<file path="src/rtl/clock_pkg.sv">
// Shared alarm-ringer types and parameter defaults.
// Holds the ring-state encoding and the saturating second-counter helper.
package clock_pkg;

    typedef enum logic [1:0] {
        ST_IDLE   = 2'd0,
        ST_RING   = 2'd1,
        ST_SNOOZE = 2'd2
    } ring_state_t;

    localparam int TONE_DIV_DEFAULT     = 25000;
    localparam int RING_TIMEOUT_DEFAULT = 60;
    localparam int SNOOZE_SEC_DEFAULT   = 300;
    localparam int MAX_SNOOZE_DEFAULT   = 3;

    localparam int SEC_W = 9;

    // Sticks at all-ones so a long ring or snooze can never wrap back to zero.
    function automatic logic [SEC_W-1:0] sat_inc(input logic [SEC_W-1:0] v);
        return (&v) ? v : v + SEC_W'(1);
    endfunction

endpackage

</file>
<file path="src/rtl/alarm_ringer_if.sv">
// Alarm ringer control/status bundle: button and tick inputs, buzzer and state outputs.
interface alarm_ringer_if;
    import clock_pkg::*;

    logic        alarm_do;
    logic        sec_tick;
    logic        middle;
    logic        down;
    logic        buzz;
    ring_state_t ring_state;
    logic [2:0]  snooze_left;

    modport master (
        output alarm_do, sec_tick, middle, down,
        input  buzz, ring_state, snooze_left
    );

    modport slave (
        input  alarm_do, sec_tick, middle, down,
        output buzz, ring_state, snooze_left
    );
endinterface

</file>
<file path="src/rtl/edge_detect.sv">
// Rising-edge detector: one-cycle pulse when level is high and was low last cycle.
module edge_detect (
    input  logic newclk,
    input  logic rst,
    input  logic level,
    output logic rise
);
    logic prev_reg;

    // Clearing to 0 lets a level already high at reset release count as an edge.
    always_ff @(posedge newclk) begin
        if (rst) prev_reg <= 1'b0;
        else     prev_reg <= level;
    end

    assign rise = level & ~prev_reg;
endmodule

</file>
<file path="src/rtl/alarm_ringer.sv">
// Alarm ringer: rings on alarm edge, supports limited snoozes, auto-stops,
// and drives a 1 Hz beep-pause square-wave buzzer.
module alarm_ringer
    import clock_pkg::*;
#(
    parameter int TONE_DIV     = TONE_DIV_DEFAULT,
    parameter int RING_TIMEOUT = RING_TIMEOUT_DEFAULT,
    parameter int SNOOZE_SEC   = SNOOZE_SEC_DEFAULT,
    parameter int MAX_SNOOZE   = MAX_SNOOZE_DEFAULT
) (
    input  logic           newclk,
    input  logic           rst,
    alarm_ringer_if.slave  bus
);
    localparam int TW = (TONE_DIV > 1) ? $clog2(TONE_DIV) : 1;

    logic [2:0] level_vec;
    logic [2:0] rise_vec;
    logic       trig_rise;
    logic       dismiss_rise;
    logic       snooze_rise;

    ring_state_t      state_reg, state_next;
    logic [SEC_W-1:0] sec_cnt_reg, sec_cnt_next, sec_inc;
    logic [2:0]       snooze_left_reg, snooze_left_next;
    logic [TW-1:0]    tone_cnt_reg, tone_cnt_next;
    logic             buzz_reg, buzz_next;
    logic             enter_ring;

    assign level_vec = {bus.down, bus.middle, bus.alarm_do};

    generate
        for (genvar gi = 0; gi < 3; gi++) begin : g_edge
            edge_detect u_edge (
                .newclk (newclk),
                .rst    (rst),
                .level  (level_vec[gi]),
                .rise   (rise_vec[gi])
            );
        end
    endgenerate

    assign trig_rise    = rise_vec[0];
    assign dismiss_rise = rise_vec[1];
    assign snooze_rise  = rise_vec[2];

    always_ff @(posedge newclk) begin
        if (rst) begin
            state_reg       <= ST_IDLE;
            sec_cnt_reg     <= '0;
            snooze_left_reg <= 3'(MAX_SNOOZE);
            tone_cnt_reg    <= '0;
            buzz_reg        <= 1'b0;
        end else begin
            state_reg       <= state_next;
            sec_cnt_reg     <= sec_cnt_next;
            snooze_left_reg <= snooze_left_next;
            tone_cnt_reg    <= tone_cnt_next;
            buzz_reg        <= buzz_next;
        end
    end

    // Branch order encodes the dismiss > snooze > tick priority.
    always_comb begin
        state_next       = state_reg;
        sec_cnt_next     = sec_cnt_reg;
        snooze_left_next = snooze_left_reg;
        sec_inc          = sat_inc(sec_cnt_reg);
        case (state_reg)
            ST_IDLE: begin
                if (trig_rise) begin
                    state_next       = ST_RING;
                    sec_cnt_next     = '0;
                    snooze_left_next = 3'(MAX_SNOOZE);
                end
            end
            ST_RING: begin
                if (dismiss_rise) begin
                    state_next = ST_IDLE;
                end else if (snooze_rise && (snooze_left_reg != 3'd0)) begin
                    state_next       = ST_SNOOZE;
                    snooze_left_next = snooze_left_reg - 3'd1;
                    sec_cnt_next     = '0;
                end else if (bus.sec_tick) begin
                    sec_cnt_next = sec_inc;
                    if (sec_inc == SEC_W'(RING_TIMEOUT)) state_next = ST_IDLE;
                end
            end
            ST_SNOOZE: begin
                if (dismiss_rise) begin
                    state_next = ST_IDLE;
                end else if (bus.sec_tick) begin
                    if (sec_inc == SEC_W'(SNOOZE_SEC)) begin
                        state_next   = ST_RING;
                        sec_cnt_next = '0;
                    end else begin
                        sec_cnt_next = sec_inc;
                    end
                end
            end
            default: state_next = ST_IDLE;
        endcase
    end

    // Tone runs only through even seconds of an established ring; the divider
    // restarts from zero on entry and during every silent odd second.
    always_comb begin
        enter_ring    = (state_next == ST_RING) && (state_reg != ST_RING);
        buzz_next     = 1'b0;
        tone_cnt_next = '0;
        if ((state_next == ST_RING) && !enter_ring && !sec_cnt_next[0]) begin
            if (tone_cnt_reg == TW'(TONE_DIV - 1)) begin
                buzz_next = ~buzz_reg;
            end else begin
                tone_cnt_next = tone_cnt_reg + TW'(1);
                buzz_next     = buzz_reg;
            end
        end
    end

    assign bus.buzz        = buzz_reg;
    assign bus.ring_state  = state_reg;
    assign bus.snooze_left = snooze_left_reg;
endmodule

</file>
<file path="src/flat_wrapper.sv">
// flat-port wrapper written by rule: the top's interface ports become plain ports
module alarm_ringer_flat import clock_pkg::*;
#(
    parameter int TONE_DIV     = TONE_DIV_DEFAULT,
    parameter int RING_TIMEOUT = RING_TIMEOUT_DEFAULT,
    parameter int SNOOZE_SEC   = SNOOZE_SEC_DEFAULT,
    parameter int MAX_SNOOZE   = MAX_SNOOZE_DEFAULT
)
  (newclk, rst, bus_alarm_do, bus_sec_tick, bus_middle, bus_down, bus_buzz, bus_ring_state, bus_snooze_left);
  alarm_ringer_if bus_i ();
  input  logic newclk;
  input  logic rst;
  input wire logic [$bits(bus_i.alarm_do)-1:0] bus_alarm_do;
  input wire logic [$bits(bus_i.sec_tick)-1:0] bus_sec_tick;
  input wire logic [$bits(bus_i.middle)-1:0] bus_middle;
  input wire logic [$bits(bus_i.down)-1:0] bus_down;
  output wire logic [$bits(bus_i.buzz)-1:0] bus_buzz;
  output wire logic [$bits(bus_i.ring_state)-1:0] bus_ring_state;
  output wire logic [$bits(bus_i.snooze_left)-1:0] bus_snooze_left;
  assign bus_i.alarm_do = bus_alarm_do;
  assign bus_i.sec_tick = bus_sec_tick;
  assign bus_i.middle = bus_middle;
  assign bus_i.down = bus_down;
  assign bus_buzz = bus_i.buzz;
  assign bus_ring_state = bus_i.ring_state;
  assign bus_snooze_left = bus_i.snooze_left;
  alarm_ringer #(.TONE_DIV(TONE_DIV), .RING_TIMEOUT(RING_TIMEOUT), .SNOOZE_SEC(SNOOZE_SEC), .MAX_SNOOZE(MAX_SNOOZE)) u_core (.newclk(newclk), .rst(rst), .bus(bus_i));
endmodule
</file>
<file path="config.mk">
export PLATFORM = ihp-sg13g2
export DESIGN_NAME = alarm_ringer_flat
export DESIGN_NICKNAME = d
export VERILOG_FILES = /design/src/rtl/clock_pkg.sv /design/src/rtl/alarm_ringer_if.sv /design/src/rtl/edge_detect.sv /design/src/rtl/alarm_ringer.sv /design/src/flat_wrapper.sv
export SDC_FILE = /design/constraint.sdc
export NUM_CORES = 1
export LEC_CHECK = 0
export BUFFER_PORTS_ARGS = -buffer_cell sg13g2_buf_2
export CAP_MARGIN = 20
export CORE_MARGIN = 25
export CORE_UTILIZATION = 34
export CTS_CLUSTER_DIAMETER = 120
export CTS_CLUSTER_SIZE = 4
export DETAILED_ROUTE_END_ITERATION = 10
export PLACE_DENSITY = 0.48
export SYNTH_ARGS = -nofsm -noshare
export SYNTH_HDL_FRONTEND = slang
export SYNTH_SLANG_ARGS = --single-unit
</file>
<file path="constraint.sdc">
create_clock -name newclk -period 1.75 [get_ports newclk]
set_clock_uncertainty 0.2 [all_clocks]
set_input_delay 0.0875 -clock newclk [delete_from_list [all_inputs] [get_ports newclk]]
set_output_delay 0.0875 -clock newclk [all_outputs]
set_load 0.01 [all_outputs]
</file>
==> impl_metrics.py, run 1 <==
metrics = {
    "logic_synthesis": {
        "netlist_top_cells_count": "dfrbpq_1 (33), and2_1 (17), nand2_1 (17)",
        "post_synth.cell_area_avg_um2": 16.4,
        "yosysUniqueCellTypes": 30,
        "yosys_warnings": 1,
        "syn_inst": 200,
        "synth_ff_type": "dfrbpq_1",
        "synth_top_area_share_pct": 49.2,
        "yosys.area.top_type": "dfrbpq_1",
        "ys_ff_latch": 33,
        "netlist_area_um2": 3280,
        "yosys-top-cells-area": "dfrbpq_1 (49%), xnor2_1 (5.3%), and2_1 (4.7%), a21oi_1 (4.1%), nand2_1 (3.8%)",
        "yosysMostFrequentCell": "dfrbpq_1",
        "ys_seq_area_share_pct": 49.2,
    },
    "clock_network": {
        "clk_path_buf_depth": 2,
        "numCtsBuffers": 9,
        "cts_root_buffer": "buf_4",
        "clock_sinks": 33,
        "cts_setup_buffers": 0,
        "cts-htree-levels": 3,
        "clk_pin_slew_ns": 0.04,
        "clk_latency_ns": 0.22,
        "cts_tree": "built",
    },
    "job": {
        "drv_cap": 0,
    },
    "final_layout": {
        "largest_reg_flops": 15,
        "drive_gt1_share_pct": 9.96,
        "final_cells": 271,
        "seq_area_um2": 1620,
        "multi_input_area_um2": 1590,
        "fillers": 590,
        "insertedDiodeCount": 0,
        "layout.nets": 272,
        "syn2layout_area_growth_pct": 19.3,
    },
    "global_routing": {
        "grt_pass1_wl_um": 9220,
        "gr-total-overflow": 0,
        "grt_max_degree": 9,
        "grt_usage_pct": 3.79,
        "grt_pass1_vias": 1610,
        "grt_antenna_before_repair": 0,
    },
    "die": {
        "fp.dieW_um": 148,
        "pin_count": 12,
        "core_um2": 9210,
        "num_tap_cells": 0,
        "core.rowCount": 25,
        "dieArea_um2": 22000,
        "start_util_pct": 35.7,
        "die_h_um": 148,
    },
    "worst_setup_path": {
        "crit_type": "reg2reg",
        "crit_required_ns": 1.66,
        "critPathMaxFanout": 8,
        "cpMaxStageDelayCell": "a221oi_1",
        "cp-start-kind": "flip-flop",
        "crit_path_end_kind": "flip-flop",
        "cp_num_buf_inv": 1,
        "crit_top_cell": "a221oi_1",
        "cp_top_family": "simple AND/OR/NAND/NOR gates",
        "critPathMaxStageDelay_ns": 0.27,
        "worstPathCellList": "and4_2 -> nand4_1 -> a221oi_1 -> a221oi_1 -> buf_2 -> and2_1",
        "critPathArrivalTime_ns": 1.49,
    },
    "hold_path": {
        "hold_class": "reg2reg",
    },
    "power": {
        "p_per_area_nw_per_um2": 381,
        "leakage_nw": 340,
        "peakVddDrop_uv": 3140,
    },
    "routing": {
        "wl_metal3_um": 2590,
        "via_per_inst": 5.54,
        "wl_per_cell_um": 19.6,
        "drt_iter0_drc": 153,
        "drtAntennaViolNets": 0,
        "dr_total_vias": 1501,
        "routed_wl_um": 5310,
        "dr.pass1.iters": 4,
        "remaining_drc_errors": 0,
        "wl_metal4_um": 59,
        "drt-metal2-wl_um": 2660,
    },
    "sta": {
        "tightest_slew_ns": 0.299,
        "period_share_pct": 90.4,
        "rsz0062_at_grt": "false",
        "slew_violations": 0,
        "period_minus_slack_ns": 1.58,
        "setup_viol": 0,
        "hold_violations": 0,
        "fmax_mhz": 632,
        "drv_fanout": 0,
        "slew_headroom_pct": 88.1,
        "setup_tns_ns": 0,
    },
    "placed_design": {
        "gp_congestion": 0.459,
        "dp_cells": 250,
        "io_buffer_count": 11,
        "dp_hpwl_um": 3990,
    },
    "run_status": {
        "status": "finished, final reports clean",
    },
}
-- cells by family (layout without fill, tap and decap cells) --
| family | count (synthesis) | count (layout) | synth area share (%) |
|---|---|---|---|
| xor+xnor | 16 | 16 | 7.07 |
| simple gates | 107 | 107 | 31.4 |
| flops | 33 | 33 | 49.2 |
| other cells | 1 | 33 | 0.221 |
| buf+inv | 11 | 50 | 2.21 |
| compound gates | 32 | 32 | 9.83 |
-- final cells by class --
type | instances | area share [%]
multi-input cells | 155 | 40.7
clock buffers | 9 | 3.33
flip-flops and latches | 33 | 41.3
tie cells | 33 | 6.11
clock inverters | 7 | 0.972
repair buffers | 26 | 6.53
inverters | 8 | 1.11
-- worst min-delay path: cells and delay by family (launching register included) --
family,cells,cell delay (ns)
AO/OA/AOI/OAI,1,0.03
flip-flops,1,0.19
AND/OR/NAND/NOR,1,0.04
-- through the flow --
step                      power, mW  hold WS (ns)  area [um2]  utilization, %  setup WS (ns)
after global routing           1.56         0.121        3920            42.6         0.0224
final                          1.49        0.0959        3920            42.6          0.169
after detailed placement       1.10        0.0526        3660            39.7          0.139
after floorplan                1.08       -0.0519        3520               -          0.277
after global placement         1.10        0.0518        3660            39.7          0.161
after CTS                      1.51        0.0995        3910            42.5          0.117
-- placed cells by master, fill, tap and decap left out, drive strengths merged --
cell	netlist	routed
nor2b	7	7
or2	2	2
nor2	9	9
and3	4	4
or3	2	2
or4	2	2
and2	17	17
nand2b	5	5
xor2	4	4
tiehi	1	33
o21ai	10	10
nand3	13	13
inv	8	15
a21o	1	1
nand3b	3	3
nor4	7	7
xnor2	12	12
a22oi	1	1
a21oi	15	15
buf	3	30
nand2	17	17
nand4	5	5
a221oi	5	5
and4	5	5
nor3	9	9
dfrbpq	33	33
dlygate4sd3	0	5
-- worst paths after layout --
check / startpoint / cells after the start / slack, ns / to
worst max-delay path: u_core.sec_cnt_reg[0] / 6 / 0.17 / u_core.tone_cnt_reg[11]
worst min-delay path: u_core.bus.snooze_left[2] / 2 / 0.1 / u_core.bus.snooze_left[2]
worst max register to register: u_core.sec_cnt_reg[0] / 6 / 0.17 / u_core.tone_cnt_reg[11]
worst min register to register: u_core.bus.snooze_left[2] / 2 / 0.1 / u_core.bus.snooze_left[2]
-- per-layer routing --
metal   share of wire, %  track usage, %  vias up
Metal1                 -               -      839
Metal3                49            6.53        8
Metal5                 0               0        -
Metal2                50            8.88      654
Metal4               1.1               0        0
-- power breakdown --
group | switching (mW) | internal (mW)
Combinational | 0.0470 | 0.0277
Sequential | 0.00417 | 1.02
Clock | 0.192 | 0.200
Total | 0.243 | 1.25
-- timing repair --
action,CTS,global route
resized for setup,0,2
endpoints found under the hold margin,10,0
setup endpoints to repair,0,8
hold buffers,5,0
No activity file was read; power rests on OpenSTA's default activity.
==> run 2, diff against run 1 <==
--- a/config.mk
+++ b/config.mk
@@ -5,7 +5,7 @@
 export SDC_FILE = /design/constraint.sdc
 export NUM_CORES = 1
 export LEC_CHECK = 0
-export BUFFER_PORTS_ARGS = -buffer_cell sg13g2_buf_2
+export BUFFER_PORTS_ARGS = -buffer_cell sg13g2_buf_4
 export CAP_MARGIN = 20
 export CORE_MARGIN = 25
 export CORE_UTILIZATION = 34
==> run 2 against run 1 <==
  * First-iteration DRC count fell by 42%
  * Cell area rose by 3.0%
  * Largest cell class unchanged
  * Critical path type is now in2reg
  * Hold slack improved by 0.0057 ns
  * Fmax rose by 2.0%
  * Combinational power rose by 11%
==> impl_metrics.py, run 2 (synthesis gave the netlist of run 1 again) <==
metrics = {
    "run_status": {
        "status": "finished, final reports clean",
    },
    "placed_design": {
        "dp_hpwl_um": 4250,
        "gp_congestion": 0.456,
        "io_buffer_count": 11,
    },
    "routing": {
        "drt_iter0_drc": 89,
        "via_per_inst": 5.60,
        "routed_wl_um": 5550,
        "wl_per_cell_um": 20.0,
        "wl_metal3_um": 2630,
        "drtAntennaViolNets": 0,
        "drt-metal2-wl_um": 2840,
        "dr.pass1.iters": 4,
        "dr_total_vias": 1556,
        "wl_metal4_um": 87,
        "highest_layer": "Metal4",
        "remaining_drc_errors": 0,
    },
    "sta": {
        "rsz0062_at_grt": "false",
        "hold_violations": 0,
        "period_share_pct": 88.6,
        "slew_violations": 0,
        "period_minus_slack_ns": 1.55,
        "setup_viol": 0,
        "fmax_mhz": 645,
        "tightest_slew_ns": 0.279,
        "drv_fanout": 0,
        "slew_headroom_pct": 88.9,
        "setup_tns_ns": 0,
    },
    "worst_setup_path": {
        "critPathArrivalTime_ns": 1.43,
        "rr_worst_depth": 6,
        "crit_type": "in2reg",
        "cp-start-kind": "input port",
        "critPathMaxFanout": 7,
        "crit_path_end_kind": "flip-flop",
        "crit_required_ns": 1.63,
    },
    "final_layout": {
        "syn2layout_area_growth_pct": 22.9,
        "fin_util_pct": 43.8,
        "insertedDiodeCount": 0,
        "layout_common_cells": "dfrbpq_1 (33), tiehi (33), buf_4 (21)",
        "largest_reg_flops": 15,
        "drive_gt1_share_pct": 10.1,
        "layout.nets": 279,
        "fillers": 595,
    },
    "clock_network": {
        "clock_sinks": 33,
        "numCtsBuffers": 9,
        "cts_tree": "built",
        "cts-htree-levels": 3,
        "clk_path_buf_depth": 2,
        "clk_pin_slew_ns": 0.04,
        "cts_root_buffer": "buf_4",
        "clk_latency_ns": 0.22,
    },
    "die": {
        "start_util_pct": 35.7,
        "core_um2": 9210,
        "die_h_um": 148,
        "pin_count": 12,
        "core.rowCount": 25,
        "dieArea_um2": 22000,
        "num_tap_cells": 0,
        "fp.dieW_um": 148,
    },
    "global_routing": {
        "grt_antenna_before_repair": 0,
        "grt_pass1_wl_um": 9260,
        "grt_max_degree": 9,
        "gr-total-overflow": 0,
        "grt_pass1_vias": 1609,
        "grt_usage_pct": 3.85,
    },
    "power": {
        "p_per_area_nw_per_um2": 372,
        "leakage_nw": 331,
        "total_power_mw": 1.50,
        "peakVddDrop_uv": 2260,
    },
    "hold_path": {
        "hold_class": "reg2reg",
        "whs_path_depth": 2,
    },
    "job": {
        "drv_cap": 0,
    },
}
run 2: per-layer routing:
metal | vias up | global-route usage, %
Metal1 | 855 | -
Metal2 | 689 | 9.30
Metal3 | 12 | 6.42
Metal4 | 0 | 0
Metal5 | - | 0
run 2: layout make-up:
cell class              count  area, um2  area share, %
flip-flops and latches     33       1620           40.0
multi-input cells         155       1590           39.5
repair buffers             33        374           9.26
tie cells                  33        240           5.93
clock buffers               9        131           3.24
inverters                   8       43.5           1.08
clock inverters             7       38.1          0.944
run 2: through the flow:
step / setup WS (ns) / instances / hold WS, ns / cell area (um2)
finish: 0.200 / 278 / 0.102 / 4040
global route: 0.0479 / 278 / 0.124 / 4040
CTS: 0.0439 / 277 / 0.106 / 4020
detailed placement: 0.149 / 256 / 0.0450 / 3770
global placement: 0.165 / 256 / 0.0491 / 3770
floorplan: 0.277 / 232 / -0.0519 / 3520
run 2: worst max-delay path, stage by stage:
cell           delay, ns
dlygate4sd3_1       0.35
buf_4               0.10
nand2b_1            0.11
buf_1               0.12
nand4_1             0.08
nand3_1             0.26
and4_2              0.20
nor4_1              0.13
run 2: power breakdown:
part,total [mW],switching [mW],internal [mW]
sequential,1.02,0.00365,1.02
clock,0.393,0.193,0.200
combinational,0.0832,0.0487,0.0345
run 2: worst paths after layout:
kind | from | slack, ns | endpoint
max reg2reg | u_core.sec_cnt_reg[0] | 0.22 | u_core.tone_cnt_reg[10]
min | u_core.bus.snooze_left[2] | 0.10 | u_core.bus.snooze_left[2]
max | bus_middle | 0.20 | u_core.sec_cnt_reg[2]
min reg2reg | u_core.bus.snooze_left[2] | 0.10 | u_core.bus.snooze_left[2]
run 2: timing repair:
action / CTS / global route
resized for setup: 0 / 1
endpoints found under the setup margin: 0 / 7
setup buffers: 0 / 1
endpoints found under the hold margin: 14 / 0
hold buffers: 5 / 0
==> run 3, diff against run 2 <==
--- a/config.mk
+++ b/config.mk
@@ -5,6 +5,7 @@
 export SDC_FILE = /design/constraint.sdc
 export NUM_CORES = 1
 export LEC_CHECK = 0
+export ABC_AREA = 1
 export BUFFER_PORTS_ARGS = -buffer_cell sg13g2_buf_4
 export CAP_MARGIN = 20
 export CORE_MARGIN = 25
@@ -12,6 +13,7 @@
 export CTS_CLUSTER_DIAMETER = 120
 export CTS_CLUSTER_SIZE = 4
 export DETAILED_ROUTE_END_ITERATION = 10
+export MAX_ROUTING_LAYER = Metal4
 export PLACE_DENSITY = 0.48
 export SYNTH_ARGS = -nofsm -noshare
 export SYNTH_HDL_FRONTEND = slang
==> run 3 against run 2 <==
  * Highest routed layer unchanged
  * Combinational power increased by 5.0%
  * Register-to-register slack worse by 0.16 ns
  * Clock power rose by 2%
  * Hold slack got worse by 0.035 ns
  * Critical path type is now reg2reg
  * Via count decreased by 3.5%
  * Largest cell class unchanged
  * Die area is 0.11% higher
==> impl_metrics.py, run 3 <==
metrics = {
    "routing": {
        "wl_metal3_um": 2280,
        "drt_iter0_drc": 69,
        "drt-metal2-wl_um": 3050,
        "wl_per_cell_um": 18.1,
        "remaining_drc_errors": 0,
        "drtAntennaViolNets": 0,
        "dr_total_vias": 1501,
        "dr.pass1.iters": 4,
        "via_per_inst": 5.02,
        "wl_metal4_um": 72,
        "routed_wl_um": 5400,
    },
    "sta": {
        "slew_violations": 0,
        "setup_viol": 0,
        "drv_fanout": 0,
        "period_minus_slack_ns": 1.69,
        "period_share_pct": 96.4,
        "slew_headroom_pct": 91.6,
        "fmax_mhz": 593,
        "rsz0062_at_grt": "true",
        "tightest_slew_ns": 0.210,
        "hold_violations": 0,
    },
    "job": {
        "drv_cap": 0,
    },
    "logic_synthesis": {
        "synth_ff_type": "dfrbpq_1",
        "yosys_warnings": 1,
        "netlist_area_um2": 3290,
        "yosys-top-cells-area": "dfrbpq_1 (49%), nor2_1 (5.7%), nor3_2 (5.0%), nand2_1 (4.9%), inv_1 (4.3%)",
        "yosysUniqueCellTypes": 30,
        "yosysMostFrequentCell": "dfrbpq_1",
        "ys_ff_latch": 33,
        "post_synth.cell_area_avg_um2": 15.4,
        "ys_seq_area_share_pct": 49.1,
        "syn_inst": 213,
        "netlist_top_cells_count": "dfrbpq_1 (33), inv_1 (26), nor2_1 (26)",
        "yosys.area.top_type": "dfrbpq_1",
        "synth_top_area_share_pct": 49.1,
    },
    "placed_design": {
        "dp_hpwl_um": 3980,
        "gp_congestion": 0.586,
        "dp_cells": 265,
        "io_buffer_count": 11,
    },
    "clock_network": {
        "clock_sinks": 33,
        "cts_tree": "built",
        "cts_root_buffer": "buf_4",
        "numCtsBuffers": 9,
        "clk_latency_ns": 0.23,
        "clk_path_buf_depth": 2,
        "clk_pin_slew_ns": 0.04,
        "cts-htree-levels": 3,
    },
    "worst_setup_path": {
        "rrSetupSlack_ns": 0.06,
        "critPathArrivalTime_ns": 1.59,
        "critPathMaxFanout": 8,
        "crit_type": "reg2reg",
        "rr_startpoint": "u_core.sec_cnt_reg[1]",
        "rr_endpoint": "u_core.tone_cnt_reg[2]",
        "crit_required_ns": 1.65,
        "crit_path_end_kind": "flip-flop",
        "rr_worst_depth": 13,
        "crit_path_start": "u_core.sec_cnt_reg[1]",
        "cp-start-kind": "flip-flop",
    },
    "power": {
        "clock_power_share_pct": 26.4,
        "leakage_nw": 326,
        "seqPwrFrac_pct": 67.8,
        "total_power_mw": 1.52,
        "netSwitchingFraction_pct": 16.8,
        "intPower_mw": 1.26,
        "switchingPower_mw": 0.255,
        "comb_power_share_pct": 5.8,
        "peakVddDrop_uv": 2710,
        "p_per_area_nw_per_um2": 360,
    },
    "global_routing": {
        "grt_max_degree": 9,
        "grt_pass1_wl_um": 8670,
        "grt_pass1_vias": 1535,
        "grt_usage_pct": 5.03,
        "grt_antenna_before_repair": 0,
        "gr-total-overflow": 0,
    },
    "die": {
        "num_tap_cells": 0,
        "core_um2": 9250,
        "start_util_pct": 35.5,
        "core.rowCount": 25,
        "pin_count": 12,
        "dieArea_um2": 22000,
        "die_h_um": 148,
        "fp.dieW_um": 148,
    },
    "hold_path": {
        "whs_path_depth": 1,
        "holdPathEnd": "u_core.tone_cnt_reg[0]",
        "hold_class": "reg2reg",
        "hold_start": "u_core.tone_cnt_reg[0]",
    },
    "final_layout": {
        "drive_gt1_share_pct": 24.1,
        "layout.nets": 300,
        "layout_common_cells": "inv_1 (33), tiehi (33), dfrbpq_1 (31)",
        "syn2layout_area_growth_pct": 28.4,
        "insertedDiodeCount": 0,
        "fin_util_pct": 45.6,
        "largest_reg_flops": 15,
        "final_cells": 299,
    },
    "run_status": {
        "status": "finished, final reports clean",
    },
}
## run 3: changes by cell type after synthesis, moves of 4 or more
cell / before / now
and2_1: 17 / 2
xnor2_1: 12 / 2
nand2_1: 17 / 22
inv_1: 8 / 26
nor2_2: 0 / 8
nor2_1: 9 / 26
nand2_2: 0 / 9
nand3_1: 13 / 9
nor2b_1: 7 / 3
a221oi_1: 5 / 0
o21ai_1: 10 / 6
nor3_2: 0 / 10
## run 3: what timing repair did
action,in CTS,in global routing
hold buffers,7,0
endpoints found under the hold margin,15,0
resized for setup,2,20
pin swaps,0,8
setup buffers,0,11
endpoints found under the setup margin,15,19
## run 3: cell families after synthesis
kind of cell    after synthesis  synth area share, %
simple gates                118                 34.3
flops                        33                 49.1
compound gates               25                 7.33
xor+xnor                      5                 2.21
buf+inv                      31                 6.78
other cells                   1                0.221
## run 3: power groups by stage
| stage | Sequential, mW | Clock (mW) | Combinational (mW) |
|---|---|---|---|
| 2_1_floorplan | 1.04 | 0 | 0.0435 |
| 3_3_place_gp | 1.04 | 0 | 0.0709 |
| 3_5_place_dp | 1.04 | 0 | 0.0701 |
| 4_1_cts | 1.03 | 0.419 | 0.0805 |
| 5_1_grt | 1.03 | 0.463 | 0.0985 |
| 6_report | 1.03 | 0.401 | 0.0874 |
## run 3: cell type report
| class | instances | area, um2 |
|---|---|---|
| tie | 33 | 240 |
| clock inverter | 7 | 38.1 |
| clock buffer | 9 | 131 |
| inverter | 27 | 149 |
| sequential | 33 | 1620 |
| timing repair buffer | 42 | 533 |
| fill | 592 | 5030 |
| multi-input combinational | 148 | 1510 |
## run 3: worst max path at each step
stage | endpoint | slack [ns] | cells after the start
after floorplan | u_core.tone_cnt_reg[11] | 0.10 | 12
after global placement | u_core.tone_cnt_reg[2] | -0.07 | 11
after detailed placement | u_core.tone_cnt_reg[2] | -0.07 | 11
after CTS | u_core.tone_cnt_reg[2] | 0.01 | 13
after global routing | u_core.tone_cnt_reg[1] | -0.07 | 14
final | u_core.tone_cnt_reg[2] | 0.06 | 13
## run 3: stage by stage
step | instance area [um2] | hold slack [ns] | setup WS [ns] | setup TNS, ns
2_1_floorplan | 3520 | -0.0598 | 0.102 | 0
3_3_place_gp | 3710 | 0.0473 | -0.0664 | -0.345
3_5_place_dp | 3710 | 0.0471 | -0.0699 | -0.437
4_1_cts | 4000 | 0.0920 | 0.0138 | 0
5_1_grt | 4220 | 0.0879 | -0.0728 | -0.835
6_report | 4220 | 0.0664 | 0.0624 | 0
## run 3: worst max-delay path, cell delays in order (launching register included)
cell and delay [ns]:
dfrbpq_1 0.19, nand2_2 0.07, nor3_2 0.16, nand4_1 0.12, buf_2 0.13, nand2_1 0.06
a21oi_2 0.09, nand2_2 0.04, nor2_2 0.03, nor3_2 0.10, nand3_1 0.10, buf_4 0.11
buf_16 0.08, nor3_2 0.07
## run 3: metal layers
layer	share of wire, %	track usage, %	vias up
Metal5	0	-	-
Metal4	1.3	0	0
Metal3	42	5.71	12
Metal2	56	9.16	632
Metal1	-	-	857
